<file path="src/rtl/div_pkg.sv">
// Shared types and constants for the RV32M divide/remainder unit.
package div_pkg;

  typedef enum logic [1:0] {
    DIV  = 2'b00,
    DIVU = 2'b01,
    REM  = 2'b10,
    REMU = 2'b11
  } div_op_e;

  typedef enum logic [1:0] {
    IDLE,
    CALC,
    DONE
  } div_state_e;

  localparam int unsigned DIV_ITER = 32;
  localparam int unsigned CNT_W    = $clog2(DIV_ITER);

  function automatic logic op_is_signed(div_op_e op);
    return (op == DIV) || (op == REM);
  endfunction

  function automatic logic op_is_rem(div_op_e op);
    return (op == REM) || (op == REMU);
  endfunction

endpackage

</file>
<file path="src/rtl/div_sign_fix.sv">
// Combinational sign handling: operand magnitudes at accept, result
// negation when the last quotient bit is produced.
module div_sign_fix
  import div_pkg::*;
#(
  parameter int unsigned XLEN = 32
) (
  input  logic [1:0]      i_op,
  input  logic [XLEN-1:0] i_op_a,
  input  logic [XLEN-1:0] i_op_b,
  output logic [XLEN-1:0] o_abs_a,
  output logic [XLEN-1:0] o_abs_b,
  output logic            o_neg_quo,
  output logic            o_neg_rem,
  input  logic [1:0]      i_res_op,
  input  logic            i_res_neg_quo,
  input  logic            i_res_neg_rem,
  input  logic [XLEN-1:0] i_quo,
  input  logic [XLEN-1:0] i_rem,
  output logic [XLEN-1:0] o_result
);

  logic            a_neg;
  logic            b_neg;
  logic            res_neg;
  logic [XLEN-1:0] res_sel;

  always_comb begin
    a_neg     = op_is_signed(div_op_e'(i_op)) & i_op_a[XLEN-1];
    b_neg     = op_is_signed(div_op_e'(i_op)) & i_op_b[XLEN-1];
    // Negating 0x80000000 yields 0x80000000, which is the correct unsigned magnitude.
    o_abs_a   = a_neg ? -i_op_a : i_op_a;
    o_abs_b   = b_neg ? -i_op_b : i_op_b;
    o_neg_quo = a_neg ^ b_neg;
    o_neg_rem = a_neg;

    if (op_is_rem(div_op_e'(i_res_op))) begin
      res_sel = i_rem;
      res_neg = i_res_neg_rem;
    end else begin
      res_sel = i_quo;
      res_neg = i_res_neg_quo;
    end
    o_result = res_neg ? -res_sel : res_sel;
  end

endmodule

</file>
<file path="src/rtl/div_unit.sv">
// Multi-cycle RV32M DIV/DIVU/REM/REMU unit: radix-2 restoring division,
// one quotient bit per cycle, valid/ready request and response channels.
module div_unit
  import div_pkg::*;
#(
  parameter int unsigned XLEN = 32
) (
  input  logic            i_clk,
  input  logic            i_reset,
  input  logic            i_req_valid,
  output logic            o_req_ready,
  input  logic [XLEN-1:0] i_op_a,
  input  logic [XLEN-1:0] i_op_b,
  input  logic [1:0]      i_div_op,
  output logic            o_rsp_valid,
  input  logic            i_rsp_ready,
  output logic [XLEN-1:0] o_div_data,
  output logic            o_busy
);

  localparam logic [XLEN-1:0] INT_MIN = {1'b1, {(XLEN-1){1'b0}}};

  div_state_e       state_q, state_d;
  logic [CNT_W-1:0] cnt_q, cnt_d;
  logic [XLEN-1:0]  rem_q, rem_d;
  logic [XLEN-1:0]  quo_q, quo_d;
  logic [XLEN-1:0]  dvs_q, dvs_d;
  div_op_e          op_q, op_d;
  logic             neg_quo_q, neg_quo_d;
  logic             neg_rem_q, neg_rem_d;
  logic [XLEN-1:0]  res_q, res_d;

  logic [XLEN-1:0]  abs_a, abs_b;
  logic             in_neg_quo, in_neg_rem;
  logic [XLEN-1:0]  fix_result;

  logic [XLEN:0]    rem_sh;
  logic [XLEN:0]    trial;
  logic             trial_ge;
  logic [XLEN-1:0]  rem_it, quo_it;
  logic             accept;
  logic             div_by_zero;
  logic             overflow;

  div_sign_fix #(
    .XLEN(XLEN)
  ) u_sign_fix (
    .i_op         (i_div_op),
    .i_op_a       (i_op_a),
    .i_op_b       (i_op_b),
    .o_abs_a      (abs_a),
    .o_abs_b      (abs_b),
    .o_neg_quo    (in_neg_quo),
    .o_neg_rem    (in_neg_rem),
    .i_res_op     (op_q),
    .i_res_neg_quo(neg_quo_q),
    .i_res_neg_rem(neg_rem_q),
    .i_quo        (quo_it),
    .i_rem        (rem_it),
    .o_result     (fix_result)
  );

  always_comb begin
    rem_sh   = {rem_q, quo_q[XLEN-1]};
    trial    = rem_sh - {1'b0, dvs_q};
    trial_ge = ~trial[XLEN];
    rem_it   = trial_ge ? trial[XLEN-1:0] : rem_sh[XLEN-1:0];
    quo_it   = {quo_q[XLEN-2:0], trial_ge};

    accept      = i_req_valid & (state_q == IDLE);
    div_by_zero = (i_op_b == '0);
    overflow    = op_is_signed(div_op_e'(i_div_op)) & (i_op_a == INT_MIN) & (i_op_b == '1);
  end

  always_comb begin
    state_d   = state_q;
    cnt_d     = cnt_q;
    rem_d     = rem_q;
    quo_d     = quo_q;
    dvs_d     = dvs_q;
    op_d      = op_q;
    neg_quo_d = neg_quo_q;
    neg_rem_d = neg_rem_q;
    res_d     = res_q;

    unique case (state_q)
      IDLE: begin
        if (accept) begin
          op_d = div_op_e'(i_div_op);
          if (div_by_zero) begin
            res_d   = op_is_rem(div_op_e'(i_div_op)) ? i_op_a : '1;
            state_d = DONE;
          end else if (overflow) begin
            res_d   = op_is_rem(div_op_e'(i_div_op)) ? '0 : INT_MIN;
            state_d = DONE;
          end else begin
            rem_d     = '0;
            quo_d     = abs_a;
            dvs_d     = abs_b;
            neg_quo_d = in_neg_quo;
            neg_rem_d = in_neg_rem;
            cnt_d     = '0;
            state_d   = CALC;
          end
        end
      end
      CALC: begin
        rem_d = rem_it;
        quo_d = quo_it;
        cnt_d = cnt_q + CNT_W'(1);
        // Sign fix-up is applied to the final iteration's values on the same edge.
        if (cnt_q == CNT_W'(DIV_ITER - 1)) begin
          res_d   = fix_result;
          state_d = DONE;
        end
      end
      DONE: begin
        if (i_rsp_ready) begin
          res_d   = '0;
          state_d = IDLE;
        end
      end
      default: state_d = IDLE;
    endcase
  end

  always_ff @(posedge i_clk or posedge i_reset) begin
    if (i_reset) begin
      state_q   <= IDLE;
      cnt_q     <= '0;
      rem_q     <= '0;
      quo_q     <= '0;
      dvs_q     <= '0;
      op_q      <= DIV;
      neg_quo_q <= 1'b0;
      neg_rem_q <= 1'b0;
      res_q     <= '0;
    end else begin
      state_q   <= state_d;
      cnt_q     <= cnt_d;
      rem_q     <= rem_d;
      quo_q     <= quo_d;
      dvs_q     <= dvs_d;
      op_q      <= op_d;
      neg_quo_q <= neg_quo_d;
      neg_rem_q <= neg_rem_d;
      res_q     <= res_d;
    end
  end

  assign o_req_ready = (state_q == IDLE);
  assign o_rsp_valid = (state_q == DONE);
  assign o_busy      = (state_q != IDLE);
  assign o_div_data  = (state_q == DONE) ? res_q : '0;

endmodule

</file>
<file path="config.mk">
export PLATFORM = ihp-sg13g2
export DESIGN_NAME = div_unit
export DESIGN_NICKNAME = d
export VERILOG_FILES = /design/src/rtl/div_pkg.sv /design/src/rtl/div_sign_fix.sv /design/src/rtl/div_unit.sv
export SDC_FILE = /design/constraint.sdc
export NUM_CORES = 1
export LEC_CHECK = 0
export BUFFER_PORTS_ARGS = -buffer_cell sg13g2_buf_2
export CAP_MARGIN = 20
export CORE_MARGIN = 20
export CORE_UTILIZATION = 25
export CTS_BUF_LIST = sg13g2_buf_8
export DETAILED_ROUTE_END_ITERATION = 10
export GPL_TIMING_DRIVEN = 0
export HOLD_SLACK_MARGIN = 0.05
export PLACE_DENSITY_LB_ADDON = 0.15
export SLEW_MARGIN = 5
export SYNTH_ARGS = -nofsm -noshare
export SYNTH_HDL_FRONTEND = slang
export SYNTH_SLANG_ARGS = --single-unit
</file>
<file path="constraint.sdc">
create_clock -name i_clk -period 8.36 [get_ports i_clk]
set_clock_uncertainty 0.2 [all_clocks]
set_input_delay 0 -clock i_clk [delete_from_list [all_inputs] [get_ports i_clk]]
set_output_delay 0 -clock i_clk [all_outputs]
set_load 0.05 [all_outputs]
</file>
<file path="ihp-sg13g2_excerpts/config.mk">
# Excerpt of ihp-sg13g2/config.mk
# The design's config.mk overrides what is set with ?=.
export DONT_USE_CELLS += \
sg13g2_lgcp_1 \
sg13g2_sighold \
sg13g2_slgcp_1 \
sg13g2_dfrbp_2
export MIN_ROUTING_LAYER    ?= Metal2
export MAX_ROUTING_LAYER    ?= Metal5
</file>
<file path="ihp-sg13g2_excerpts/tech.lef">
# Excerpt of ihp-sg13g2/lef/sg13g2_tech.lef
LAYER Metal1
  TYPE ROUTING ;
  DIRECTION HORIZONTAL ;
  PITCH 0.42 ;
  WIDTH 0.16 ;
END Metal1
LAYER Metal2
  TYPE ROUTING ;
  DIRECTION VERTICAL ;
  PITCH 0.48 ;
  WIDTH 0.20 ;
END Metal2
LAYER Metal3
  TYPE ROUTING ;
  DIRECTION HORIZONTAL ;
  PITCH 0.42 ;
  WIDTH 0.20 ;
END Metal3
LAYER Metal4
  TYPE ROUTING ;
  DIRECTION VERTICAL ;
  PITCH 0.48 ;
  WIDTH 0.20 ;
END Metal4
LAYER Metal5
  TYPE ROUTING ;
  DIRECTION HORIZONTAL ;
  PITCH 0.42 ;
  WIDTH 0.20 ;
END Metal5
# Excerpt of ihp-sg13g2/lef/sg13g2_stdcell.lef
SITE CoreSite
  CLASS CORE ;
  SIZE 0.48 BY 3.78 ;
END CoreSite
</file>
<file path="ihp-sg13g2_excerpts/setRC.tcl">
# Excerpt of ihp-sg13g2/setRC.tcl
# Resistance in kohm and capacitance in pF, per um of wire. Final timing uses extracted values instead.
set_layer_rc -layer Metal2 -resistance 2.53519E-03 -capacitance 1.69121E-04
set_layer_rc -layer Metal3 -resistance 1.54329E-03 -capacitance 1.82832E-04
set_layer_rc -layer Metal4 -resistance 6.31424E-04 -capacitance 1.66454E-04
set_layer_rc -layer Metal5 -resistance 6.84051E-04 -capacitance 8.57431E-05
set_wire_rc -signal -resistance 2.07259E-03 -capacitance 1.73072E-04
set_wire_rc -clock -resistance 2.48603E-03 -capacitance 1.44812E-04
</file>
<file path="ihp-sg13g2_excerpts/cells.lib">
/* An excerpt, not the whole library; the values are those that the flow read. It holds, for a
   selection of cell families, the type with the most instances after synthesis of the first run.
   Some cells of the worst setup path after synthesis of the first run are included. Some of that
   path's arcs have their delay table, in full. Of an arc's conditions, only those that set its
   delay on the path are kept. Everything else is left out. */
/* ihp-sg13g2/lib/sg13g2_stdcell_typ_1p20V_25C.lib */
library (sg13g2_stdcell_typ_1p20V_25C) {
  delay_model : table_lookup;
  capacitive_load_unit (1,pf);
  leakage_power_unit : "1pW";
  time_unit : "1ns";
  voltage_unit : "1V";
  input_threshold_pct_fall : 50;
  input_threshold_pct_rise : 50;
  nom_temperature : 25;
  nom_voltage : 1.2;
  output_threshold_pct_fall : 50;
  output_threshold_pct_rise : 50;
  slew_lower_threshold_pct_fall : 20;
  slew_lower_threshold_pct_rise : 20;
  slew_upper_threshold_pct_fall : 80;
  slew_upper_threshold_pct_rise : 80;
  operating_conditions (sg13g2_stdcell_typ_1p20V_25C) {
    process : 1;
    temperature : 25;
    voltage : 1.2;
  }
  lu_table_template (TIMING_DELAY_7x7ds1) {
    variable_1 : input_net_transition;
    variable_2 : total_output_net_capacitance;
  }
  cell (sg13g2_a221oi_1) {
    area : 14.5152;
    pin (Y) {
      direction : "output";
      function : "!((A1*A2)+(B1*B2)+C1)";
      timing () {
        related_pin : "B2";
        timing_sense : negative_unate;
        timing_type : combinational;
        when : "(A1 * !A2 * B1 * !C1)";
        cell_rise (TIMING_DELAY_7x7ds1) {
          index_1 ("0.0186, 0.0966, 0.174, 0.3294, 0.6408, 1.263, 2.5074");
          index_2 ("0.001, 0.0234, 0.039, 0.0648, 0.108, 0.18, 0.3");
          values ( \
            "0.107336, 0.3069, 0.444153, 0.670791, 1.05023, 1.68157, 2.73412", \
            "0.136267, 0.33759, 0.475176, 0.70241, 1.08132, 1.71433, 2.76564", \
            "0.157489, 0.364341, 0.502094, 0.729024, 1.10886, 1.74051, 2.79396", \
            "0.190059, 0.415989, 0.55627, 0.784059, 1.16386, 1.79589, 2.8489", \
            "0.23475, 0.5061, 0.657984, 0.894278, 1.27707, 1.90975, 2.9628", \
            "0.292029, 0.639331, 0.81966, 1.08393, 1.48967, 2.13348, 3.18669", \
            "0.375875, 0.83052, 1.06028, 1.38107, 1.84952, 2.54799, 3.6347" \
          );
        }
      }
    }
    pin (A1) {
      direction : "input";
      capacitance : 0.00296655;
      rise_capacitance : 0.00294125;
      fall_capacitance : 0.00299185;
    }
    pin (A2) {
      direction : "input";
      capacitance : 0.00300247;
      rise_capacitance : 0.00305076;
      fall_capacitance : 0.00295419;
    }
    pin (B1) {
      direction : "input";
      capacitance : 0.00292453;
      rise_capacitance : 0.00291621;
      fall_capacitance : 0.00293285;
    }
    pin (B2) {
      direction : "input";
      capacitance : 0.00302059;
      rise_capacitance : 0.00308525;
      fall_capacitance : 0.00295594;
    }
    pin (C1) {
      direction : "input";
      capacitance : 0.0028559;
      rise_capacitance : 0.00293337;
      fall_capacitance : 0.00277843;
    }
  }
  cell (sg13g2_dfrbpq_1) {
    area : 48.9888;
    cell_leakage_power : 510.516;
    pin (Q) {
      direction : "output";
      function : "IQ";
    }
    pin (CLK) {
      direction : "input";
      capacitance : 0.00276968;
      rise_capacitance : 0.00296935;
      fall_capacitance : 0.00253673;
    }
    pin (D) {
      direction : "input";
      capacitance : 0.00141962;
      rise_capacitance : 0.00140953;
      fall_capacitance : 0.00142972;
    }
    pin (RESET_B) {
      direction : "input";
      capacitance : 0.00508666;
      rise_capacitance : 0.00509659;
      fall_capacitance : 0.00507838;
    }
    ff (IQ,IQN) {
      clear : "RESET_B'";
      clocked_on : "CLK";
      next_state : "D";
    }
  }
  cell (sg13g2_nand2_1) {
    area : 7.2576;
    cell_leakage_power : 81.2456;
    pin (Y) {
      direction : "output";
      function : "!(A*B)";
    }
    pin (A) {
      direction : "input";
      capacitance : 0.00288593;
      rise_capacitance : 0.00292764;
      fall_capacitance : 0.00284422;
    }
    pin (B) {
      direction : "input";
      capacitance : 0.00297812;
      rise_capacitance : 0.00309603;
      fall_capacitance : 0.0028602;
    }
  }
  cell (sg13g2_nor2_1) {
    area : 7.2576;
    cell_leakage_power : 82.9235;
    pin (Y) {
      direction : "output";
      function : "!(A+B)";
    }
    pin (A) {
      direction : "input";
      capacitance : 0.00304068;
      rise_capacitance : 0.00301218;
      fall_capacitance : 0.00306918;
    }
    pin (B) {
      direction : "input";
      capacitance : 0.00291906;
      rise_capacitance : 0.00299277;
      fall_capacitance : 0.00284534;
    }
  }
  cell (sg13g2_nor3_2) {
    area : 16.3296;
    pin (Y) {
      direction : "output";
      function : "!(A+B+C)";
      timing () {
        related_pin : "A";
        timing_sense : negative_unate;
        timing_type : combinational;
        cell_rise (TIMING_DELAY_7x7ds1) {
          index_1 ("0.0186, 0.0966, 0.174, 0.3294, 0.6408, 1.263, 2.5074");
          index_2 ("0.001, 0.0468, 0.078, 0.1296, 0.216, 0.36, 0.6");
          values ( \
            "0.0698204, 0.274513, 0.411829, 0.638429, 1.01783, 1.65016, 2.70379", \
            "0.0948904, 0.301871, 0.439684, 0.66699, 1.04692, 1.67923, 2.73304", \
            "0.109775, 0.323608, 0.461461, 0.688967, 1.06903, 1.70201, 2.75691", \
            "0.128533, 0.362803, 0.502901, 0.731004, 1.11134, 1.74478, 2.79978", \
            "0.149125, 0.428172, 0.57874, 0.814054, 1.19694, 1.83053, 2.88534", \
            "0.168562, 0.527175, 0.698296, 0.957682, 1.35908, 2.00138, 3.05584", \
            "0.199321, 0.666973, 0.881741, 1.18385, 1.63132, 2.31513, 3.39595" \
          );
        }
      }
    }
    pin (A) {
      direction : "input";
      capacitance : 0.00575969;
      rise_capacitance : 0.00569391;
      fall_capacitance : 0.00582547;
    }
    pin (B) {
      direction : "input";
      capacitance : 0.0057518;
      rise_capacitance : 0.00575015;
      fall_capacitance : 0.00575344;
    }
    pin (C) {
      direction : "input";
      capacitance : 0.00557185;
      rise_capacitance : 0.00574315;
      fall_capacitance : 0.00540054;
    }
  }
  cell (sg13g2_o21ai_1) {
    area : 9.072;
    cell_leakage_power : 126.64;
    pin (Y) {
      direction : "output";
      function : "!((A1+A2)*B1)";
    }
    pin (A1) {
      direction : "input";
      capacitance : 0.00337155;
      rise_capacitance : 0.00346418;
      fall_capacitance : 0.00327892;
    }
    pin (A2) {
      direction : "input";
      capacitance : 0.0033406;
      rise_capacitance : 0.00352754;
      fall_capacitance : 0.00315366;
    }
    pin (B1) {
      direction : "input";
      capacitance : 0.00320963;
      rise_capacitance : 0.00329962;
      fall_capacitance : 0.00311964;
    }
  }
}
</file>
### Word level (Yosys, flattened, before mapping)

Cells that the tools add are included.

* $add $sub $neg: 5
* equal/unequal tests: 15
* multiplexer cells: 33
* bitwise operators: 9
* reductions and logical operators: 14

Operators with widths (count)
* $mux W32: 19
* $pmux W32 S2: 2
* $neg A32 Y32: 3
* $pmux W32 S3: 1
* $eq A32 B32 Y1 const B: 2
* $sub A33 B32 Y33: 1
* $logic_not A32 Y1: 1
* $mux W5: 3
* $eq A2 B2 Y1 const B: 5
* $mux W2: 5
* $pmux W5 S2: 1
* $reduce_and A4 Y1: 2
* $ne A2 B2 Y1 const B: 3
* $pmux W2 S3: 1
* $add A5 B1 Y5 const B: 1
* $and A1 B1 Y1: 5
* $eq A5 B5 Y1 const B: 1
* $reduce_and A5 Y1: 1
* $logic_not A2 Y1: 2
* $ne A2 B1 Y1 const B: 2
* $reduce_bool A2 Y1: 2
* $logic_or A1 B1 Y1: 3
* $ne A3 B1 Y1 const B: 1
* $not A1 Y1: 3
* 6 further kinds: 6

* register bits: 139
* input port bits: 70
* output and inout bits: 35
* logic and storage cells: 85

### Longest topological paths before layout

Gate-level depths: netlist of the first run.

* depth in word-level cells: 8
* depth in mapped cells: 24
* depth with buffers taken out: 15

### By module

A second synthesis of the first run with hierarchy kept.

* cell total of the unflattened synthesis: 1497
* area total of the unflattened synthesis: 20960.9 µm²

By module, submodules not included
* div_unit: instances 1, cells each 1024, area an instance 15987.7 µm², seq. area each 6809.4 µm²
* div_sign_fix: instances 1, cells each 473, area an instance 4973.2 µm², seq. area each 0.0 µm²

### Worst setup path after synthesis of the first run

Ideal clock, no wire load.

* path type: register to register
* from: register quo_q[31]
* to: register res_q[30]
* setup time: 126 ps
* arrival: 2686 ps
* required time: 8034 ps
* path slack: 5348 ps
* cell stages (with the launch flop): 24
* buffers on the path: 8
* period minus slack after synthesis: 3012 ps
* cell sequence: dfrbpq_1 buf_16 nand2b_2 a221oi_1 nor3_2 buf_8 o21ai_1 buf_8 a21oi_2 nor3_2 buf_8 xnor2_1 buf_4 buf_4 nor2_1 nor3_1 nand3_1 nor4_2 buf_8 nand4_1 buf_4 o21ai_1 xor2_1 o21ai_1

* cells in the longest elaborated chain, start to end: 7
* elaborated cells on any way between the ends: 8
* classes of those cells: add/sub: 2; mux: 5; bitwise: 1

Ends and longest elaborated chain
* start, declared: RTL line div_unit.sv:26 `logic [XLEN-1:0] quo_q, quo_d;`
* start signal, assigned: RTL line div_unit.sv:142 `quo_q <= quo_d;`
* $sub A33 B32 Y33: RTL line div_unit.sv:65 `trial = rem_sh - {1'b0, dvs_q};`
* $mux W32 / $not A1 Y1 (equally long branches): RTL line div_unit.sv:67, div_unit.sv:66
* $mux W32 *: RTL line div_sign_fix.sv:37 `if (op_is_rem(div_op_e'(i_res_op))) begin`
* $neg A32 Y32: RTL line div_sign_fix.sv:44 `o_result = res_neg ? -res_sel : res_sel;`
* $mux W32 *: RTL line div_sign_fix.sv:44
* $mux W32 *: RTL line div_unit.sv:112 `if (cnt_q == CNT_W'(DIV_ITER - 1)) begin`
* $pmux W32 S3 *: RTL line div_unit.sv:86 `unique case (state_q)`
* end signal, assigned: RTL line div_unit.sv:147 `res_q <= res_d;`
* end, declared: RTL line div_unit.sv:31 `logic [XLEN-1:0] res_q, res_d;`

Mark *: on every way between the ends. The rest lies on a longest branch, timed or not. The select of a mux whose other input is x is not followed.
A chain may end at the register's enable or synchronous reset.

### Final worst setup path of the first run

* from: register dvs_q[0]
* to: register res_q[30]

* cells in the longest elaborated chain, start to end: 7
* elaborated cells on any way between the ends: 8
* classes of those cells: add/sub: 2; mux: 5; bitwise: 1

Ends and longest elaborated chain
* start, declared: RTL line div_unit.sv:27 `logic [XLEN-1:0] dvs_q, dvs_d;`
* start signal, assigned: RTL line div_unit.sv:143 `dvs_q <= dvs_d;`
* $sub A33 B32 Y33 *: RTL line div_unit.sv:65
* $mux W32 / $not A1 Y1 (equally long branches): RTL line div_unit.sv:67, div_unit.sv:66
* $mux W32 *: RTL line div_sign_fix.sv:37
* $neg A32 Y32: RTL line div_sign_fix.sv:44
* $mux W32 *: RTL line div_sign_fix.sv:44
* $mux W32 *: RTL line div_unit.sv:112
* $pmux W32 S3 *: RTL line div_unit.sv:86

Marked as above.

### Cells and area after synthesis of the first run, for the excerpt's cell types

Cells by type
* o21ai_1: count 171, total area 1551.3 µm²
* nand2_1: count 150, total area 1088.6 µm²
* nor2_1: count 147, total area 1066.9 µm²
* dfrbpq_1: count 138, total area 6760.5 µm²
* a221oi_1: count 29, total area 420.9 µm²
* nor3_2: count 7, total area 114.3 µm²
* other types (31): count 1100, total area 11560.3 µm²
* total: count 1742, total area 22562.9 µm²

### Slew, load and delay along the worst setup path after synthesis of the first run

Ideal clock, no wire load.

* path type: register to register
* launch clock arrival: 0.0000 ns

Arc by arc
* dfrbpq_1: arc CLK->Q, edges rise->fall, input transition 0.0000 ns, load 0.0168 pF, arc delay 0.1839 ns, arrival at the output 0.1839 ns
* buf_16: arc A->X, edges fall->fall, input transition 0.0597 ns, load 0.0304 pF, arc delay 0.0879 ns, arrival at the output 0.2718 ns
* nand2b_2: arc A_N->Y, edges fall->fall, input transition 0.0231 ns, load 0.0059 pF, arc delay 0.0975 ns, arrival at the output 0.3693 ns
* a221oi_1: arc B2->Y, edges fall->rise, input transition 0.0340 ns, load 0.0113 pF, arc delay 0.2049 ns, arrival at the output 0.5742 ns
* nor3_2: arc B->Y, edges rise->fall, input transition 0.2087 ns, load 0.0084 pF, arc delay 0.0890 ns, arrival at the output 0.6632 ns
* buf_8: arc A->X, edges fall->fall, input transition 0.0590 ns, load 0.0238 pF, arc delay 0.0904 ns, arrival at the output 0.7535 ns
* o21ai_1: arc A2->Y, edges fall->rise, input transition 0.0258 ns, load 0.0087 pF, arc delay 0.1157 ns, arrival at the output 0.8693 ns
* buf_8: arc A->X, edges rise->rise, input transition 0.1222 ns, load 0.0208 pF, arc delay 0.1098 ns, arrival at the output 0.9790 ns
* a21oi_2: arc A2->Y, edges rise->fall, input transition 0.0288 ns, load 0.0114 pF, arc delay 0.0668 ns, arrival at the output 1.0458 ns
* nor3_2: arc A->Y, edges fall->rise, input transition 0.0559 ns, load 0.0087 pF, arc delay 0.1164 ns, arrival at the output 1.1623 ns
* buf_8: arc A->X, edges rise->rise, input transition 0.0958 ns, load 0.0294 pF, arc delay 0.1045 ns, arrival at the output 1.2668 ns
* xnor2_1: arc B->Y, edges rise->rise, input transition 0.0314 ns, load 0.0039 pF, arc delay 0.0819 ns, arrival at the output 1.3488 ns
* buf_4: arc A->X, edges rise->rise, input transition 0.0693 ns, load 0.0256 pF, arc delay 0.1183 ns, arrival at the output 1.4670 ns
* buf_4: arc A->X, edges rise->rise, input transition 0.0443 ns, load 0.0339 pF, arc delay 0.1116 ns, arrival at the output 1.5786 ns
* nor2_1: arc A->Y, edges rise->fall, input transition 0.0511 ns, load 0.0056 pF, arc delay 0.0485 ns, arrival at the output 1.6271 ns
* nor3_1: arc A->Y, edges fall->rise, input transition 0.0344 ns, load 0.0088 pF, arc delay 0.1510 ns, arrival at the output 1.7782 ns
* nand3_1: arc B->Y, edges rise->fall, input transition 0.1514 ns, load 0.0088 pF, arc delay 0.1450 ns, arrival at the output 1.9231 ns
* nor4_2: arc B->Y, edges fall->rise, input transition 0.1206 ns, load 0.0087 pF, arc delay 0.1836 ns, arrival at the output 2.1067 ns
* buf_8: arc A->X, edges rise->rise, input transition 0.1419 ns, load 0.0207 pF, arc delay 0.1160 ns, arrival at the output 2.2228 ns
* nand4_1: arc A->Y, edges rise->fall, input transition 0.0297 ns, load 0.0036 pF, arc delay 0.0813 ns, arrival at the output 2.3041 ns
* buf_4: arc A->X, edges fall->fall, input transition 0.0916 ns, load 0.0133 pF, arc delay 0.1061 ns, arrival at the output 2.4102 ns
* o21ai_1: arc A1->Y, edges fall->rise, input transition 0.0278 ns, load 0.0052 pF, arc delay 0.0998 ns, arrival at the output 2.5100 ns
* xor2_1: arc B->X, edges rise->rise, input transition 0.0992 ns, load 0.0035 pF, arc delay 0.1216 ns, arrival at the output 2.6316 ns
* o21ai_1: arc A2->Y, edges rise->fall, input transition 0.0627 ns, load 0.0014 pF, arc delay 0.0544 ns, arrival at the output 2.6860 ns

* arrival: 2.6860 ns
* required time: 8.0338 ns
* path slack: 5.3478 ns

==> metrics.md, run 1 <==
| Metric | Value |
|---|---|
| Maximum VDD drop | 0.00587 V |
| Hold Path Class | register to register |
| Rel. slew slack | 0.736 |
| PD cells | 202 nW/um^2 |
| Kind of critical path | register to register |
| YS warnings | 1 |
| Crit path max fanout | 8 |
| Critical-path top delay cell | nor4_1 |
| Number of antenna-violating nets in the routed design | 0 |
| Leak | 3950 nW |
| GPL Wtd Cong | 0.498 |
| Buf+Inv Stages, Crit Path | 13 |
| Critical Path Sink Type | register |
| Synth Area per Inst | 13.0 sq um |
| Via/cell ratio | 6.24 |
| Router iterations before antenna repair | 4 |
| Setup TNS | 0 ns |
| Root Buffer | buf_8 |
| Largest net degree at the start of global routing | 17 |
| Worst Max-Slew Pin Slew | 0.662 ns |
| Synth Flop Type | dfrbpq_1 |
| Largest family of logic cells by synthesized area | simple AND/OR/NAND/NOR gates |
| Area Growth Syn to Fin | 20.9% |
| Status | finished, violations left |
| Post-synth top cells | 171 x o21ai_1, 150 x nand2_1, 147 x nor2_1, 138 x dfrbpq_1, 114 x buf_1 |
| Crit path max-delay family | buffers and inverters |
| Post-synthesis compound-gate area fraction | 0.173 |
| Fin. Hold Viols | 0 |
| Yosys top cell by area | dfrbpq_1 |
| Chip Width | 340 um |
| Maxcap violations | 0 |
| Average wire per standard cell | 33.9 um |
| First-pass GRT wire length | 104000 um |
| Die Ht | 340 um |
| Final Setup Violations | 0 |
| WL final | 71800 um |
| XOR/XNOR Fraction of Synth Area | 0.100 |
| Initial Util | 0.255 |
| All-layer global routing usage | 0.0799 |
| Initial antenna violation count | 0 |
| Detail Placement HPWL | 59000 um |
| Share of cells above drive strength 1 | 0.121 |
| Register clock-pin slew on the reported worst setup and hold paths | 0.03 ns |
| Final core occ | 0.308 |
| Mux cell area share after synthesis | 0.0145 |
| Synthesized instance count | 1742 |
| Clk buf depth | 3 |
| Final Instance Count excl. Fillers | 2115 |
| Initial drt markers | 598 |
| Crit-path max cell delay | 0.41 ns |
| Critical path arrival | 4.72 ns |
| Seq/Total Area, Yosys | 0.300 |
| Port bufs | 79 |
| Simple logic cell fraction of the synthesized area | 0.293 |
| RSZ-0062 raised after global routing | false |
| Antenna cell count | 0 |
| WL Metal3 | 35900 um |
| Number of global-route vias before repair | 13600 |
| FMAX | 212 MHz |
| Syn Std Cell Area | 22600 sq um |
| Skew-Pair Late Insertion Delay | 0.32 ns |
| Synth cell types | 37 |
| Crit start category | register |
| Num CTS Buffers | 49 |
| Metal2 WL | 34000 um |
| # Taps | 0 |
| Total gr overflow | 0 |
| Most Frequent Cell on Critical Path | buf_1 |
| Metal4 Wirelength | 1800 um |
| Final net count | 2177 |
| Count of state elements after synthesis | 138 |
| Clock tree from TritonCTS | done |
| Synth area leaders | dfrbpq_1 30%, xnor2_1 7.1%, o21ai_1 6.9% |
| Tcrit/Tclk final | 0.565 |
| Crit path required time | 8.35 ns |
| Rows | 78 |
| Clock sinks | 138 |
| Share of the synthesized area in the top cell type | 0.300 |
| Most frequent cell after synthesis | o21ai_1 |
| Failing checks | fanout limit |
| H-tree depth | 5 |
| Post-route minimum period | 4.73 ns |
| Placed cells | 1937 |
| Die area | 116000 sq um |
| Synthesized net count | 1812 |
| Uppermost layer routed | Metal5 |
| Ports | 105 |
| Core region area | 88500 sq um |
| Setup Buffers After CTS | 0 |
| Fin. max-slew vios | 0 |
| Vias | 13200 |
| Max-fanout violation count | 1 |
| DRC | 0 |
==> tightest hold or removal path, stage by stage, from the launching register on <==
cell and delay, ns:
dfrbpq_1 0.17, nand2_1 0.03, o21ai_1 0.04
==> state kept, by name, summed over array words and instances (netlist names) <==
name       cells
dvs_q         32
neg_rem_q      1
res_q         32
op_q           1
rem_q         32
quo_q         32
state_q        2
neg_quo_q      1
cnt_q          5
==> per-stage QoR <==
stage,area [sq um],hold slack (ns),power [mW],setup slack (ns)
2_1_floorplan,22600,-0.0529,3.75,5.35
3_3_place_gp,23300,0.0375,4.64,4.03
3_5_place_dp,24100,0.0397,4.75,3.75
4_1_cts,27300,0.0831,5.50,3.73
5_1_grt,27300,0.100,5.92,3.37
6_report,27300,0.0782,5.51,3.63
==> power by group <==
part | switching [mW] | internal (mW)
registers | 0.103 | 1.39
logic | 2.00 | 1.32
clock network | 0.250 | 0.432
==> layer usage <==
| layer | vias up | track usage |
|---|---|---|
| Metal5 | - | 0 |
| Metal2 | 6212 | 0.176 |
| Metal1 | 6717 | - |
| Metal3 | 259 | 0.145 |
| Metal4 | 4 | 0.00105 |
==> worst paths after layout <==
kind                                from  slack, ns   endpoint  cells after the start
worst max-delay path            dvs_q[0]       3.63  res_q[30]                     28
worst min-delay path            res_q[1]       0.08   res_q[1]                      2
worst max register to register  dvs_q[0]       3.63  res_q[30]                     28
worst min register to register  res_q[1]       0.08   res_q[1]                      2
max in group asynchronous        i_reset       6.82  quo_q[17]                      7
min in group asynchronous        i_reset       0.35   rem_q[7]                      4
==> cells in the final DEF (no fill, tap or decap), drive strengths merged, types with 46 or more instances in the layout <==
cell type and count:
buf 459, inv 117, nand2 151, and2 56, nand3 51, nor3 49
a21oi 95, nor2 148, xor2 46, dlygate4sd3 119, a22oi 75, o21ai 171
xnor2 110, nand2b 65, dfrbpq 138
==> logic make-up after synthesis <==
| group | Yosys count |
|---|---|
| flip-flops | 138 |
| buffers and inverters | 322 |
| AND/OR/NAND/NOR | 718 |
| AO/OA/AOI/OAI | 390 |
| multiplexers | 18 |
| XOR/XNOR | 156 |
==> timing repair <==
action | in CTS | in global routing
resized for setup | 0 | 0
hold buffers | 119 | 0
endpoints found under the hold margin | 106 | 0
==> final cells by class <==
cell class | instances | area, sq um
timing repair buffer | 314 | 3500
clock buffer | 49 | 1160
fill | 6080 | 61200
multi-input combinational | 1282 | 13100
clock inverter | 10 | 54.4
buffer | 215 | 2110
inverter | 107 | 582
sequential | 138 | 6760
No activity file was read; power rests on OpenSTA's default activity.
==> inputs of run 2 (changes only) <==
- ABC_AREA: not set -> 1
- clock period: 8.36 -> 4.6 ns (I/O delays scaled with it)
==> run 2 against run 1 <==
The flow finishes with violations (fanout limit, setup timing). Flip-flop and latch count is the same. Clock-buffer cell count is the same. Power grew 62%. Wire length shrank 13%. Sequential power grew 76%. Critical path depth grew 21. Synthesized cell count shrank 14%. Critical path type unchanged.
==> metrics.md, run 2 <==
| Metric | Value |
|---|---|
| Crit-path max cell delay | 0.19 ns (-0.22 ns) |
| Fin. Hold Viols | 0 (unchanged) |
| Critical path arrival | 4.81 ns (+0.09 ns) |
| GPL Wtd Cong | 0.509 (+2.2%) |
| Syn Std Cell Area | 18400 sq um (-18%) |
| Leak | 3070 nW (-22%) |
| Clk pwr share | 0.138 (+0.013) |
| Synth Flop Type | dfrbpq_1 |
| Synth cell types | 31 (-16%) |
| Antenna cell count | 0 (unchanged) |
| Crit start category | register |
| Hold Path Class | primary input to asynchronous set/reset pin |
| Most frequent cells in the layout | 334 x buf_1, 218 x nand2_1, 201 x nor2_1, 197 x inv_1, 167 x o21ai_1 |
| Die Ht | 311 um (-8.6%) |
| FMAX | 207 MHz (-2.1%) |
| Area Growth Syn to Fin | 38.5% |
| WL final | 62600 um (-13%) |
| Share of the synthesized area in the top cell type | 0.368 (+0.0680) |
| Die area | 96900 sq um (-16%) |
| Share of cells above drive strength 1 | 0.154 (+0.0332) |
| Tcrit/Tclk final | 1.05 (+0.484) |
| Most Frequent Cell on Critical Path | nand2_2 |
| Synth area leaders | dfrbpq_1 37%, nand2_1 9.9%, o21ai_1 8.2% |
| Detail Placement HPWL | 47900 um (-19%) |
| Worst r2r src | dvs_q[0] |
| Final Instance Count excl. Fillers | 2114 (-0.047%) |
| Combinational power share | 0.568 (-0.036) |
| R2R setup slack | -0.23 ns (-3.86 ns) |
| PD cells | 351 nW/um^2 (+74%) |
| First-pass GRT wire length | 92900 um (-11%) |
| Flop pwr share | 0.293 (+0.022) |
| Final Setup Violations | 14 (+14) |
| Count of state elements after synthesis | 138 (unchanged) |
| Crit path max fanout | 7 (-1) |
| Via/cell ratio | 5.73 (-8.2%) |
| Placed cells | 1699 (-12%) |
| Synthesized net count | 1573 (-13%) |
| Critical-path top delay cell | dfrbpq_2 |
| Num CTS Buffers | 49 (unchanged) |
| DRC | 0 (unchanged) |
| Crit path required time | 4.58 ns (-3.77 ns) |
| Vias | 12100 (-8.2%) |
| All-layer global routing usage | 0.0843 (+0.00432) |
| Final WS setup | -0.227 ns (-3.86 ns) |
| Worst Max-Slew Pin Slew | 0.566 ns (-0.0957 ns) |
| Number of antenna-violating nets in the routed design | 0 (unchanged) |
| Register-to-Register Path Depth | 49 (+75%) |
| Clk buf depth | 3 (unchanged) |
| Core region area | 72700 sq um (-18%) |
| # Taps | 0 (unchanged) |
| RSZ-0062 raised after global routing | true |
| Skew-Pair Late Insertion Delay | 0.31 ns (about the same) |
| Status | finished, violations left |
| Root Buffer | buf_8 |
| Rel. slew slack | 0.774 (+0.0382) |
| Maxcap violations | 0 (unchanged) |
| Most frequent cell after synthesis | nand2_1 |
| Final core occ | 0.351 (+0.0423) |
| H-tree depth | 5 (unchanged) |
| Multi-input gate area | 10200 sq um (-22%) |
| Register clock-pin slew on the reported worst setup and hold paths | 0.03 ns (about the same) |
| Total gr overflow | 0 (unchanged) |
| Router iterations before antenna repair | 4 (unchanged) |
| P_sw | 3.67 mW (+56%) |
| Initial drt markers | 730 (+22%) |
| Switch share | 0.411 (-0.0168) |
| Fillers | 4919 (-19%) |
| DP Worst Slack | -0.749 ns (-4.50 ns) |
| Critical Path Sink Type | register |
| YS warnings | 1 (unchanged) |
| Synth Area per Inst | 12.2 sq um (-5.5%) |
| Maximum VDD drop | 0.0112 V (+90%) |
| Pint | 5.26 mW (+67%) |
| Reg area | 6770 sq um (+0.11%) |
| Seq/Total Area, Yosys | 0.368 (+0.0680) |
| Chip Width | 311 um (-8.6%) |
| Kind of critical path | register to register |
| Number of global-route vias before repair | 12600 (-7.6%) |
| Rows | 71 (-9.0%) |
| FF-to-FF End | res_q[30] |
| Post-synth top cells | 250 x nand2_1, 206 x nor2_1, 192 x inv_1, 167 x o21ai_1, 138 x dfrbpq_1 |
| Post-route minimum period | 4.83 ns (+0.0994 ns) |
| Commonest non-fill, non-tap cell in the layout | buf_1 |
| Ports | 105 (unchanged) |
| Clock tree from TritonCTS | done |
| Max-fanout violation count | 1 (unchanged) |
| Initial Util | 0.253 (-0.00197) |
| Clock sinks | 138 (unchanged) |
| Largest net degree at the start of global routing | 17 (unchanged) |
| Fin. max-slew vios | 0 (unchanged) |
| Initial antenna violation count | 0 (unchanged) |
| Failing checks | fanout limit, setup timing |
| Port bufs | 103 (+30%) |
| Yosys top cell by area | dfrbpq_1 |
| Final net count | 2176 (-0.046%) |
| Synthesized instance count | 1503 (-14%) |
| Average wire per standard cell | 29.6 um (-13%) |
==> run 2: cell families after synthesis <==
family                 after synthesis  share of synthesized area
AND/OR/NAND/NOR                    690                      0.306
flip-flops                         138                      0.368
AO/OA/AOI/OAI                      327                      0.171
buffers and inverters              266                     0.0903
XOR/XNOR                            82                     0.0647
==> run 2: worst max path at each step <==
stage                   start         to  slack, ns
CTS                  dvs_q[1]  res_q[24]      -0.14
floorplan            dvs_q[0]  res_q[30]       0.66
global placement    i_op_b[0]   dvs_q[4]      -0.36
finish               dvs_q[0]  res_q[30]      -0.23
global route         dvs_q[0]  res_q[30]      -0.68
detailed placement   rem_q[0]  res_q[30]      -0.75
==> run 2: what timing repair did <==
action | in CTS | in global routing
hold buffers | 120 | 0
pin swaps | 47 | 68
endpoints found under the hold margin | 102 | 0
setup buffers | 254 | 69
setup endpoints to repair | 117 | 136
resized for setup | 59 | 76
==> run 2: final cells by class <==
class	instances	share of cell area
Buffer	70	0.0225
Clock buffer	49	0.0454
Clock inverter	10	0.00214
Inverter	195	0.0425
Multi-Input combinational cell	1099	0.402
Sequential cell	138	0.266
Timing Repair Buffer	553	0.220
==> run 2: layer usage <==
| layer | wire [um] | track usage | share of wire |
|---|---|---|---|
| Metal2 | 30600 | 0.192 | 0.49 |
| Metal4 | 1980 | 0.00323 | 0.032 |
| Metal3 | 30000 | 0.147 | 0.48 |
| Metal5 | 0 | 0 | 0 |
==> run 2: critical path: cells and delay by family (launching register included) <==
kind                   cells  cell delay [ns]
AO/OA/AOI/OAI              3             0.33
buffers and inverters      9             0.83
flip-flops                 1             0.19
AND/OR/NAND/NOR           37             3.13
==> run 2: power by group through the flow <==
stage	registers, mW	logic [mW]	clock network (mW)
2_1_floorplan	2.58	2.61	0
3_3_place_gp	2.65	3.66	0
3_5_place_dp	2.63	3.88	0
4_1_cts	2.62	4.70	1.23
5_1_grt	2.66	5.63	1.29
6_report	2.62	5.08	1.24
==> run 2: stage by stage <==
step / hold WS, ns / setup TNS, ns / power, mW / area (sq um)
6_report: 0.0883 / -2.03 / 8.94 / 25500
5_1_grt: 0.0961 / -8.82 / 9.58 / 25500
4_1_cts: 0.0834 / -3.10 / 8.55 / 25100
3_5_place_dp: 0.00650 / -71.30 / 6.51 / 20000
3_3_place_gp: 0.00949 / -34.37 / 6.31 / 19300
2_1_floorplan: -0.101 / 0 / 5.19 / 18400
==> inputs of run 3 (changes only) <==
- MAX_ROUTING_LAYER: not set -> Metal4
==> run 3 against run 2 <==
The run still ends with fanout limit, setup timing unresolved. Highest routed layer unchanged. Wire length hardly changed. Combinational power is 0.8% lower. Global-route usage is 3.2 points higher. Cell count is 0.28% higher. Critical path type unchanged. Register-to-register slack worse by 0.06 ns.
==> metrics.md, run 3 (synthesized netlist as in run 2, its figures left out) <==
| Metric | Value |
|---|---|
| Status | finished, violations left |
| Failing checks | fanout limit, setup timing |
| Die Ht | 311 um (unchanged) |
| Tcrit/Tclk final | 1.06 (+0.0121) |
| Final Setup Violations | 15 (+1) |
| Fin. Hold Viols | 0 (unchanged) |
| Clk buf depth | 3 (unchanged) |
| Share of cells above drive strength 1 | 0.151 (-0.00279) |
| Area Growth Syn to Fin | 38.5% (about the same) |
| Core region area | 72700 sq um (unchanged) |
| Total gr overflow | 0 (unchanged) |
| Via/cell ratio | 5.73 (about the same) |
| Die area | 96900 sq um (unchanged) |
| Largest net degree at the start of global routing | 17 (unchanged) |
| Fin. max-slew vios | 0 (unchanged) |
| Final net count | 2182 (+0.28%) |
| Number of antenna-violating nets in the routed design | 0 (unchanged) |
| Leak | 3070 nW (about the same) |
| Crit-path max cell delay | 0.21 ns (+0.02 ns) |
| Post-route minimum period | 4.88 ns (+0.0556 ns) |
| Number of global-route vias before repair | 12700 (+0.73%) |
| Clock sinks | 138 (unchanged) |
| Hold Path Class | primary input to asynchronous set/reset pin |
| Critical Path Sink Type | register |
| DRC | 0 (unchanged) |
| Critical-path top delay cell | nand4_1 |
| Crit path max-delay family | simple AND/OR/NAND/NOR gates |
| Average wire per standard cell | 29.6 um (-0.19%) |
| Chip Width | 311 um (unchanged) |
| Initial antenna violation count | 0 (unchanged) |
| Setup TNS | -2.58 ns (-0.558 ns) |
| GPL Wtd Cong | 0.631 (+24%) |
| First-pass GRT wire length | 93000 um (+0.15%) |
| Root Buffer | buf_8 |
| Clock tree from TritonCTS | done |
| Initial Util | 0.253 (unchanged) |
| Final WS setup | -0.282 ns (-0.0556 ns) |
| RSZ-0062 raised after global routing | true |
| Antenna cell count | 0 (unchanged) |
| Commonest non-fill, non-tap cell in the layout | buf_1 |
| Port bufs | 103 (unchanged) |
| Fillers | 4919 (unchanged) |
| Crit start category | register |
| Most frequent cells in the layout | 339 x buf_1, 223 x nand2_1, 201 x nor2_1, 198 x inv_1, 167 x o21ai_1 |
| Rel. slew slack | 0.781 (+0.00710) |
| Rows | 71 (unchanged) |
| Vias | 12200 (+0.36%) |
| Worst Max-Slew Pin Slew | 0.548 ns (-0.0178 ns) |
| PD cells | 349 nW/um^2 (-0.40%) |
| Skew-Pair Late Insertion Delay | 0.31 ns (about the same) |
| Register clock-pin slew on the reported worst setup and hold paths | 0.03 ns (about the same) |
| Maxcap violations | 0 (unchanged) |
| H-tree depth | 5 (unchanged) |
| All-layer global routing usage | 0.116 (+0.0322) |
| Ports | 105 (unchanged) |
| WL final | 62600 um (about the same) |
| Crit path max fanout | 7 (unchanged) |
| Critical path arrival | 4.86 ns (+0.05 ns) |
| Num CTS Buffers | 49 (unchanged) |
| Initial drt markers | 667 (-8.6%) |
| Buf+Inv Stages, Crit Path | 23 (+14) |
| R2R setup slack | -0.28 ns (-0.06 ns) |
| FMAX | 205 MHz (-1.1%) |
| DP Worst Slack | -0.749 ns (unchanged) |
| Kind of critical path | register to register |
| Maximum VDD drop | 0.0111 V (-0.24%) |
| Detail Placement HPWL | 47900 um (unchanged) |
| Max-fanout violation count | 1 (unchanged) |
| Router iterations before antenna repair | 4 (unchanged) |
| # Taps | 0 (unchanged) |
| Most Frequent Cell on Critical Path | buf_1 |
| Crit path required time | 4.58 ns (about the same) |
run 3: cell count changes in the layout (fill, tap and decap cells not counted):
cell and delta:
buf_4 +1, nand2_1 +5, inv_1 +1, buf_1 +5, inv_2 -1, buf_16 -1, buf_2 +1, nand2_2 -5
run 3: final cells by class:
type	count	area (sq um)	area share
inverters	195	1080	0.0425
clock inverters	10	54.4	0.00214
clock buffers	49	1160	0.0454
plain buffers	70	573	0.0225
multi-input cells	1099	10200	0.401
repair buffers	559	5620	0.220
flip-flops and latches	138	6770	0.266
run 3: what timing repair did:
item                                    CTS  global route
hold buffers                            120             0
cloned                                    0             0
setup buffers                           254            64
endpoints found under the hold margin   102             0
gates resized for setup                  59            69
endpoints found under the setup margin  117           136
pin swaps                                47            61
run 3: report_power, final:
group / internal (mW) / switching (mW)
clock network: 0.786 / 0.449
registers: 2.42 / 0.200
logic: 2.03 / 3.01
total: 5.24 / 3.66
run 3: stage by stage:
step / hold slack [ns] / cells / power (mW) / area (sq um) / util
6_report: 0.0961 / 2120 / 8.90 / 25500 / 0.351
5_1_grt: 0.0977 / 2120 / 9.55 / 25500 / 0.351
4_1_cts: 0.0834 / 2113 / 8.55 / 25100 / 0.345
3_5_place_dp: 0.00650 / 1699 / 6.51 / 20000 / 0.275
3_3_place_gp: 0.00949 / 1606 / 6.31 / 19300 / 0.266
2_1_floorplan: -0.101 / 1503 / 5.19 / 18400 / -
run 3: final timing paths:
check | from | to | cells past startpoint
worst min register to register | cnt_q[1] | cnt_q[1] | 2
worst max-delay path | dvs_q[0] | res_q[7] | 55
worst min-delay path | i_reset | rem_q[17] | 4
min in group i_clk | cnt_q[1] | cnt_q[1] | 2
worst max register to register | dvs_q[0] | res_q[7] | 55
max in group asynchronous | i_reset | res_q[3] | 7
run 3: per-layer routing:
layer   wire length, um  vias to the layer above  track usage
Metal2            30800                     5642        0.191
Metal1                -                     6220            -
Metal4             1900                        0      0.00398
Metal3            29900                      288        0.146
Metal5                0                        -            -
run 3: worst register-to-register path: cells and delay by family, from the launching register on:
family	cells	stage delay (ns)
flip-flops	1	0.19
buffers and inverters	23	1.67
AO/OA/AOI/OAI	4	0.40
AND/OR/NAND/NOR	28	2.25
